===== config.mk =====
export PLATFORM = asap7
export DESIGN_NAME = io_master
export DESIGN_NICKNAME = d
export VERILOG_FILES = /design/src/rtl/io_master.sv
export SDC_FILE = /design/constraint.sdc
export NUM_CORES = 1
export LEC_CHECK = 0
export BUFFER_PORTS_ARGS = -buffer_cell BUFx2_ASAP7_75t_R
export CAP_MARGIN = 20
export CORE_AREA = 1 1 11.2 11.4
export CORNER = BC
export CTS_CLUSTER_DIAMETER = 15
export DETAILED_ROUTE_END_ITERATION = 10
export DIE_AREA = 0 0 12.2 12.4
export REMOVE_ABC_BUFFERS = 1
export SLEW_MARGIN = 30
export SYNTH_ARGS = -nofsm -noshare
export SYNTH_HDL_FRONTEND = slang
export SYNTH_SLANG_ARGS = --single-unit

===== constraint.sdc =====
# times in ps, capacitances in fF
create_clock -name i_clk -period 283 [get_ports i_clk]
set_input_delay 14.15 -clock i_clk [delete_from_list [all_inputs] [get_ports i_clk]]
set_output_delay 14.15 -clock i_clk [all_outputs]
set_load 2 [all_outputs]

===== src/rtl/io_master.sv =====
// io_master: CPU-side initiator for the 8-bit IO bus.
// Turns one-cycle requests into timed IO bus cycles (SETUP -> STROBE -> HOLD) with
// registered, glitch-free strobes, and returns read data with a one-cycle o_done pulse.
// Optional feature macro: IO_WAIT_EN adds i_ioNWait (peripheral wait) and o_timeout.
module io_master #(
  parameter int SETUP_CYCLES  = 1,
  parameter int STROBE_CYCLES = 2,
  parameter int HOLD_CYCLES   = 1,
  parameter int WAIT_MAX      = 8
) (
  input  logic       i_clk,
  input  logic       i_resetn,
  input  logic       i_req,
  input  logic       i_write,
  input  logic [7:0] i_addr,
  input  logic [7:0] i_wdata,
  output logic       o_busy,
  output logic       o_done,
  output logic [7:0] o_rdata,
  input  logic [7:0] i_bus,
  output logic [7:0] o_bus,
  output logic       o_busNOE,
  output logic       o_ioSelect,
  output logic [7:0] o_ioAddress,
  output logic       o_ioNOE,
  output logic       o_ioNWE
`ifdef IO_WAIT_EN
  ,
  input  logic       i_ioNWait,
  output logic       o_timeout
`endif
);

  // Phase lengths below 1 are clamped to 1.
  localparam int SetupEff  = (SETUP_CYCLES  < 1) ? 1 : SETUP_CYCLES;
  localparam int StrobeEff = (STROBE_CYCLES < 1) ? 1 : STROBE_CYCLES;
  localparam int HoldEff   = (HOLD_CYCLES   < 1) ? 1 : HOLD_CYCLES;
  localparam int WaitEff   = (WAIT_MAX      < 0) ? 0 : WAIT_MAX;

  // One counter width covers every phase length and the wait limit.
  localparam int MaxA   = (SetupEff > StrobeEff) ? SetupEff : StrobeEff;
  localparam int MaxB   = (HoldEff > WaitEff) ? HoldEff : WaitEff;
  localparam int MaxCnt = (MaxA > MaxB) ? MaxA : MaxB;
  localparam int CntW   = $clog2(MaxCnt + 1);

  localparam logic [CntW-1:0] SetupLd  = CntW'(SetupEff - 1);
  localparam logic [CntW-1:0] StrobeLd = CntW'(StrobeEff - 1);
  localparam logic [CntW-1:0] HoldLd   = CntW'(HoldEff - 1);

  typedef enum logic [1:0] {StIdle, StSetup, StStrobe, StHold} state_e;

  state_e          state_q, state_d;
  logic [CntW-1:0] cnt_q, cnt_d;
  logic            wr_q, wr_d;
  logic            sel_q, sel_d;
  logic [7:0]      addr_q, addr_d;
  logic            noe_q, noe_d;
  logic            nwe_q, nwe_d;
  logic            busnoe_q, busnoe_d;
  logic [7:0]      bus_q, bus_d;
  logic [7:0]      rdata_q, rdata_d;
  logic            done_q, done_d;
  logic            end_strobe;

`ifdef IO_WAIT_EN
  localparam logic [CntW-1:0] WaitLim = CntW'(WaitEff);
  logic [CntW-1:0] wcnt_q, wcnt_d;
  logic            to_q, to_d;
  logic            timeout_q, timeout_d;
`endif

  // Next-state and next-output decode; every bus output is registered from here.
  always_comb begin
    state_d    = state_q;
    cnt_d      = cnt_q;
    wr_d       = wr_q;
    sel_d      = sel_q;
    addr_d     = addr_q;
    noe_d      = noe_q;
    nwe_d      = nwe_q;
    busnoe_d   = busnoe_q;
    bus_d      = bus_q;
    rdata_d    = rdata_q;
    done_d     = 1'b0;
    end_strobe = 1'b0;
`ifdef IO_WAIT_EN
    wcnt_d     = wcnt_q;
    to_d       = to_q;
    timeout_d  = 1'b0;
`endif
    unique case (state_q)
      StIdle: begin
        if (i_req) begin
          state_d = StSetup;
          cnt_d   = SetupLd;
          wr_d    = i_write;
          sel_d   = 1'b1;
          addr_d  = i_addr;
          if (i_write) begin
            bus_d    = i_wdata;
            busnoe_d = 1'b0;
          end
`ifdef IO_WAIT_EN
          to_d = 1'b0;
`endif
        end
      end
      StSetup: begin
        if (cnt_q == '0) begin
          state_d = StStrobe;
          cnt_d   = StrobeLd;
          noe_d   = wr_q;
          nwe_d   = !wr_q;
`ifdef IO_WAIT_EN
          wcnt_d = '0;
`endif
        end else begin
          cnt_d = cnt_q - CntW'(1);
        end
      end
      StStrobe: begin
        if (cnt_q != '0) begin
          cnt_d = cnt_q - CntW'(1);
        end else begin
          end_strobe = 1'b1;
`ifdef IO_WAIT_EN
          // Extend the strobe while the peripheral holds wait low, up to the limit.
          if (!i_ioNWait) begin
            if (wcnt_q == WaitLim) begin
              to_d = 1'b1;
            end else begin
              end_strobe = 1'b0;
              wcnt_d     = wcnt_q + CntW'(1);
            end
          end
`endif
          if (end_strobe) begin
            state_d = StHold;
            cnt_d   = HoldLd;
            noe_d   = 1'b1;
            nwe_d   = 1'b1;
            if (!wr_q) begin
              rdata_d = i_bus;
            end
          end
        end
      end
      StHold: begin
        if (cnt_q == '0) begin
          state_d  = StIdle;
          sel_d    = 1'b0;
          busnoe_d = 1'b1;
          done_d   = 1'b1;
`ifdef IO_WAIT_EN
          timeout_d = to_q;
`endif
        end else begin
          cnt_d = cnt_q - CntW'(1);
        end
      end
      default: begin
        state_d = StIdle;
      end
    endcase
  end

  // State and output registers; reset releases the bus immediately.
  always_ff @(posedge i_clk or negedge i_resetn) begin
    if (!i_resetn) begin
      state_q  <= StIdle;
      cnt_q    <= '0;
      wr_q     <= 1'b0;
      sel_q    <= 1'b0;
      addr_q   <= 8'h00;
      noe_q    <= 1'b1;
      nwe_q    <= 1'b1;
      busnoe_q <= 1'b1;
      bus_q    <= 8'h00;
      rdata_q  <= 8'h00;
      done_q   <= 1'b0;
`ifdef IO_WAIT_EN
      wcnt_q    <= '0;
      to_q      <= 1'b0;
      timeout_q <= 1'b0;
`endif
    end else begin
      state_q  <= state_d;
      cnt_q    <= cnt_d;
      wr_q     <= wr_d;
      sel_q    <= sel_d;
      addr_q   <= addr_d;
      noe_q    <= noe_d;
      nwe_q    <= nwe_d;
      busnoe_q <= busnoe_d;
      bus_q    <= bus_d;
      rdata_q  <= rdata_d;
      done_q   <= done_d;
`ifdef IO_WAIT_EN
      wcnt_q    <= wcnt_d;
      to_q      <= to_d;
      timeout_q <= timeout_d;
`endif
    end
  end

  assign o_busy      = (state_q != StIdle);
  assign o_done      = done_q;
  assign o_rdata     = rdata_q;
  assign o_bus       = bus_q;
  assign o_busNOE    = busnoe_q;
  assign o_ioSelect  = sel_q;
  assign o_ioAddress = addr_q;
  assign o_ioNOE     = noe_q;
  assign o_ioNWE     = nwe_q;
`ifdef IO_WAIT_EN
  assign o_timeout   = timeout_q;
`endif

endmodule


==> results of run 1 <==
## registers in the layout, indices dropped and copies added, names as in the netlist
| signal | count |
|---|---|
| o_ioSelect | 1 |
| state_q | 2 |
| o_done | 1 |
| o_busNOE | 1 |
| o_ioAddress | 8 |
| o_rdata | 8 |
| o_ioNWE | 1 |
| wr_q | 1 |
| o_bus | 8 |
| o_ioNOE | 1 |
| cnt_q | 4 |
## synth_stat cells, types with 2 or more instances
master,n
NAND2x1,2
BUFx2,2
AND2x2,9
AO21x1,26
OR3x1,2
AOI211x1,2
NAND3x1,2
AND4x1,10
INVx1,36
NOR2x1,12
OAI21x1,3
OR2x2,2
BUFx3,2
BUFx6f,4
DFFASRHQNx1,36
AND3x1,2
## metal layers
metal  global-route usage, %  vias up
M2                      9.94     1024
M4                      2.21       30
M6                         0        0
M1                         -      750
M7                         0        -
M5                      1.74        0
M3                      8.70      111
## cell families (layout without fill, tap and decap cells)
| logic type | count (synthesis) | in the layout |
|---|---|---|
| simple gates | 47 | 47 |
| buf+inv | 45 | 135 |
| compound gates | 38 | 38 |
| flops | 36 | 36 |
| other cells | 1 | 36 |
| xor+xnor | 1 | 1 |
## through the flow
step	util, %	std cells	hold slack, ps	power, mW	cell area [um^2]
2_1_floorplan	-	194	-11.6	0.721	25.6
3_3_place_gp	30.8	328	29.0	0.856	32.0
3_5_place_dp	30.8	328	29.3	0.861	32.0
4_1_cts	33.8	368	0.147	0.988	35.2
5_1_grt	33.8	369	6.23	1.02	35.2
6_report	33.8	369	5.27	0.980	35.2
## layout make-up
cell class                 instances  share of cell area, %
sequential                        36                   38.7
multi-input combinational         86                   24.9
timing repair buffer              92                   19.1
tap                               76                   6.29
inverter                          36                   4.47
tie                               36                   4.47
clock buffer                       7                   2.03
## worst register-to-register path, stage by stage (launching register included)
cell	delay (ps)
DFFASRHQNx1	72
INVx1	47
NAND3x1	49
AO21x1	22
## final timing paths
path	to	slack (ps)	cells after the start
worst max-delay path	o_rdata[3]	81	3
worst min-delay path	o_bus[1]	5	2
worst max register to register	o_rdata[3]	81	3
worst min register to register	o_ioSelect	39	1
max in group asynchronous	o_ioNWE	225	2
min in group i_clk	o_rdata[1]	8	4
## power by group
group	switching, mW	internal [mW]
clock network	0.0624	0.0555
logic	0.246	0.236
registers	0.0669	0.313
==> results.yml, run 1 <==
sta:
  maxSlewViolCount: 0
  fmax_ghz: 4.96
  skew_ps: 2.39
  hold_viol: 0
  finalSetupViolCount: 0
  rsz0062_at_grt: "no"
  slew-limit-headroom_pct: 62.7
  tightest_slew_ps: 119
  fin_crit_ps: 202
  period_share_pct: 71.2
  setup_ws_ps: 81.4
  finalSetupTns_ps: 0
global_routing:
  grt_pass1_vias: 1957
  grt_pass1_wl_um: 897
  track_usage_pct: 4.58
  grt_overflow_total: 0
  grt_max_degree: 37
layout:
  fin_nets: 321
  layout_common_cells: "BUFx2, INVx1, DFFASRHQNx1, TIEHIx1, AO21x1"
  regArea_um2: 13.6
  final_common_cell: "BUFx2"
  drive_above_1_share_pct: 41.0
  multiInputGateArea_um2: 8.79
  syn_to_final_growth_pct: 39.7
  antenna_cells: 0
  n_fill_cell: 508
detailed_routing:
  routed_wl_um: 528
  highest_layer: "M5"
  vias: 1915
  routedLengthm2_um: 216
  drt_iter0_drc: 42
  m4WireLength_um: 51
  routed_via_density: 5.19
  route.m3.wl_um: 234
  antenna_left: 0
  dr.pass1.iters: 4
  remaining_drc_errors: 0
  routedWlPerCell_um: 1.43
cts:
  cts_root_buffer: "BUFx2"
  cts-resized-gates: 0
  cts_tree: "done"
  hold_buffers: 33
  clk_pin_slew_ps: 24
  numClockSinks: 36
  htree_levels: 2
  postCtsSetupBuffers: 0
  clkLatencyLatePin_ps: 38
  cts_buffer_depth: 2
  numCtsBuffers: 5
setup_path:
  critPathRequiredTime_ps: 309
  critPathLaunchType: "register"
  crit_path_cell_trace: "INVx1, NAND3x1, AO21x1"
  max_stage_delay_ps: 72
  crit_buf_inv: 1
  crit_start: "state_q[1]"
  reg2reg_from: "state_q[1]"
  path_max_fanout: 12
  path_class: "register to register"
  worstSetupEndpointType: "register"
  crit_family: "flip-flops"
  arrival_ps: 228
  slowest_stage: "DFFASRHQNx1"
yosys:
  ys.flop_type: "DFFASRHQNx1"
  ys_seq_area_share_pct: 54.1
  synth-compound-area-share_pct: 15.1
  synthCells: 168
  synth_comb_area_leader: "simple AND/OR/NAND/NOR gates"
  syn_area_um2: 25.2
  ys_types: 32
  synth_xor_xnor_area_share_pct: 0.636
  synthArstFlopShare_pct: 100
  synth_top_area_share_pct: 54.1
  synth_area_leaders: "DFFASRHQNx1, AO21x1, INVx1"
  synth_simple_gate_area_share_pct: 19.1
  syn_avg_cell_area_um2: 0.150
  synth_warnings: 1
  synth_area_leader_cell: "DFFASRHQNx1"
  synth_fa_ha_area_share_pct: 0
  ys_ff_latch: 36
min_path:
  holdCritPathClass: "primary input to asynchronous set/reset pin"
place:
  gp_congestion: 0.538
  place_ws_ps: 89.0
  io_buffers: 57
  hpwl_um: 379
flow_run:
  max-cap-violations: 0
die:
  io_pins: 58
  rows: 38
  core_area_um2: 104
  die-area_um2: 151
  die_x_um: 12.2
  dieHeight_um: 12.4
  start_util_pct: 24.2
power:
  power_density_mw_per_mm2: 27800
  power.leakage_nw: 15.3
  vdd_ir_drop_max_mv: 5.91
run_status:
  status: "finished clean"
Note: power is estimated with default switching activity, not from simulation.
==> run 2: changes to the inputs <==
- clock period: 283 -> 190 ps (I/O delays scaled with it)
==> run 2 against run 1 <==
Effect of this change: worst setup slack got worse by 68 ps; clock-buffer cell count down 1; sequential share of layout area shrank 0.83 points.
==> results.yml, run 2 (synthesis gave the netlist of run 1 again) <==
min_path:
  hp-start: "i_bus[5]"
  holdCritPathClass: "primary input to register"
  holdPathStages: 4
  worstHoldEndpoint: "o_rdata[5]"
cts:
  numClockSinks: 36
  cts-resized-gates: 0
  cts_tree: "done"
  cts_buffer_depth: 2
  htree_levels: 2
  clk_pin_slew_ps: 25
  cts_root_buffer: "BUFx2"
  clkLatencyLatePin_ps: 38
  numCtsBuffers: 5
global_routing:
  track_usage_pct: 4.68
  grt_pass1_vias: 1846
  grtUsagem4_pct: 2.37
  grt_max_degree: 21
  use_m3_pct: 8.80
  gr-usage-m2_pct: 10.3
  grt_overflow_total: 0
  top_usage_layer: "M2"
  grt_pass1_wl_um: 904
layout:
  syn_to_final_growth_pct: 42.8
  antenna_cells: 0
  layout_common_cells: "BUFx2, INVx1, DFFASRHQNx1, TIEHIx1, AO21x1"
  drive_above_1_share_pct: 42.9
  final_common_cell: "BUFx2"
  final_util_pct: 34.6
  fin_area_um2: 36.0
  fin_nets: 331
place:
  placed_area_um2: 32.5
  gp_congestion: 0.519
  hpwl_um: 389
  io_buffers: 57
setup_path:
  path_max_fanout: 10
  worstSetupEndpointType: "output port"
  crit_buf_inv: 1
  arrival_ps: 167
  r2r_cells: 3
  crit_path_cell_trace: "NAND2x2, BUFx2"
  rr_endpoint: "o_rdata[0]"
  critPathLaunchType: "register"
  max_stage_delay_ps: 70
  reg2reg_from: "cnt_q[0]"
  r2r_slack_ps: 22
  crit_family: "flip-flops"
  critPathRequiredTime_ps: 181
  path_class: "register to output port"
  slowest_stage: "DFFASRHQNx1"
die:
  start_util_pct: 24.2
  die-area_um2: 151
  die_x_um: 12.2
  rows: 38
  dieHeight_um: 12.4
  core_area_um2: 104
  io_pins: 58
run_status:
  status: "finished clean"
sta:
  finalSetupTns_ps: 0
  tightest_slew_ps: 68.7
  rsz0062_at_grt: "no"
  maxSlewViolCount: 0
  finalSetupViolCount: 0
  fmax_ghz: 5.66
  slew-limit-headroom_pct: 78.5
  skew_ps: 2.67
  fin_crit_ps: 177
  period_share_pct: 93.0
  hold_viol: 0
detailed_routing:
  routed_via_density: 4.98
  drt_iter0_drc: 27
  antenna_left: 0
  routed_wl_um: 539
  dr.pass1.iters: 2
  vias: 1889
  remaining_drc_errors: 0
  routedWlPerCell_um: 1.42
power:
  power_density_mw_per_mm2: 40800
  vdd_ir_drop_max_mv: 8.74
  total_power_mw: 1.47
  power.leakage_nw: 15.9
flow_run:
  max-cap-violations: 0
run 2: final cells by class:
cell class	count	area, um^2
Fill cell	523	68.1
Sequential cell	36	13.6
Multi-Input combinational cell	86	8.79
Timing Repair Buffer	102	7.52
Tap cell	76	2.22
Inverter	36	1.57
Tie cell	36	1.57
Clock buffer	6	0.598
Clock inverter	1	0.0875
run 2: worst max-delay path by stage:
stage | from | to | cells past startpoint
floorplan | state_q[0] | o_bus[7] | 2
global placement | state_q[1] | o_rdata[7] | 3
detailed placement | cnt_q[0] | o_rdata[7] | 3
CTS | state_q[0] | o_busy | 2
global route | state_q[0] | o_busy | 2
finish | state_q[0] | o_busy | 2
run 2: routing by layer:
metal / wire (um) / vias to the layer above / part of all wire [%]
M4: 57 / 27 / 11
M5: 21 / 0 / 3.9
M2: 213 / 990 / 40
M7: 0 / - / 0
M1: - / 770 / -
M3: 247 / 102 / 46
M6: 0 / 0 / 0
run 2: worst reg2reg max path: cells and delay by family, from the launching register on:
family,cells,stage delay [ps]
compound gates,1,20
flops,1,64
simple gates,2,72
run 2: power by group:
part           switching, mW  leakage (nW)  internal (mW)
registers             0.0958          4.12          0.466
clock network         0.0963         0.511         0.0746
logic                  0.371          11.3          0.366
run 2: timing repair:
action / 4_1_cts / 5_1_grt
hold buffers: 39 / 0
setup buffers: 0 / 0
endpoints found under the hold margin: 50 / 0
run 2: per-stage QoR:
stage          instances  setup slack [ps]  hold WS, ps
5_1_grt              379              3.12        0.417
3_5_place_dp         333              26.1         23.9
4_1_cts              379              9.91         1.19
6_report             379              13.3         2.73
3_3_place_gp         333              26.8         24.2
2_1_floorplan        194             -11.4        -16.3
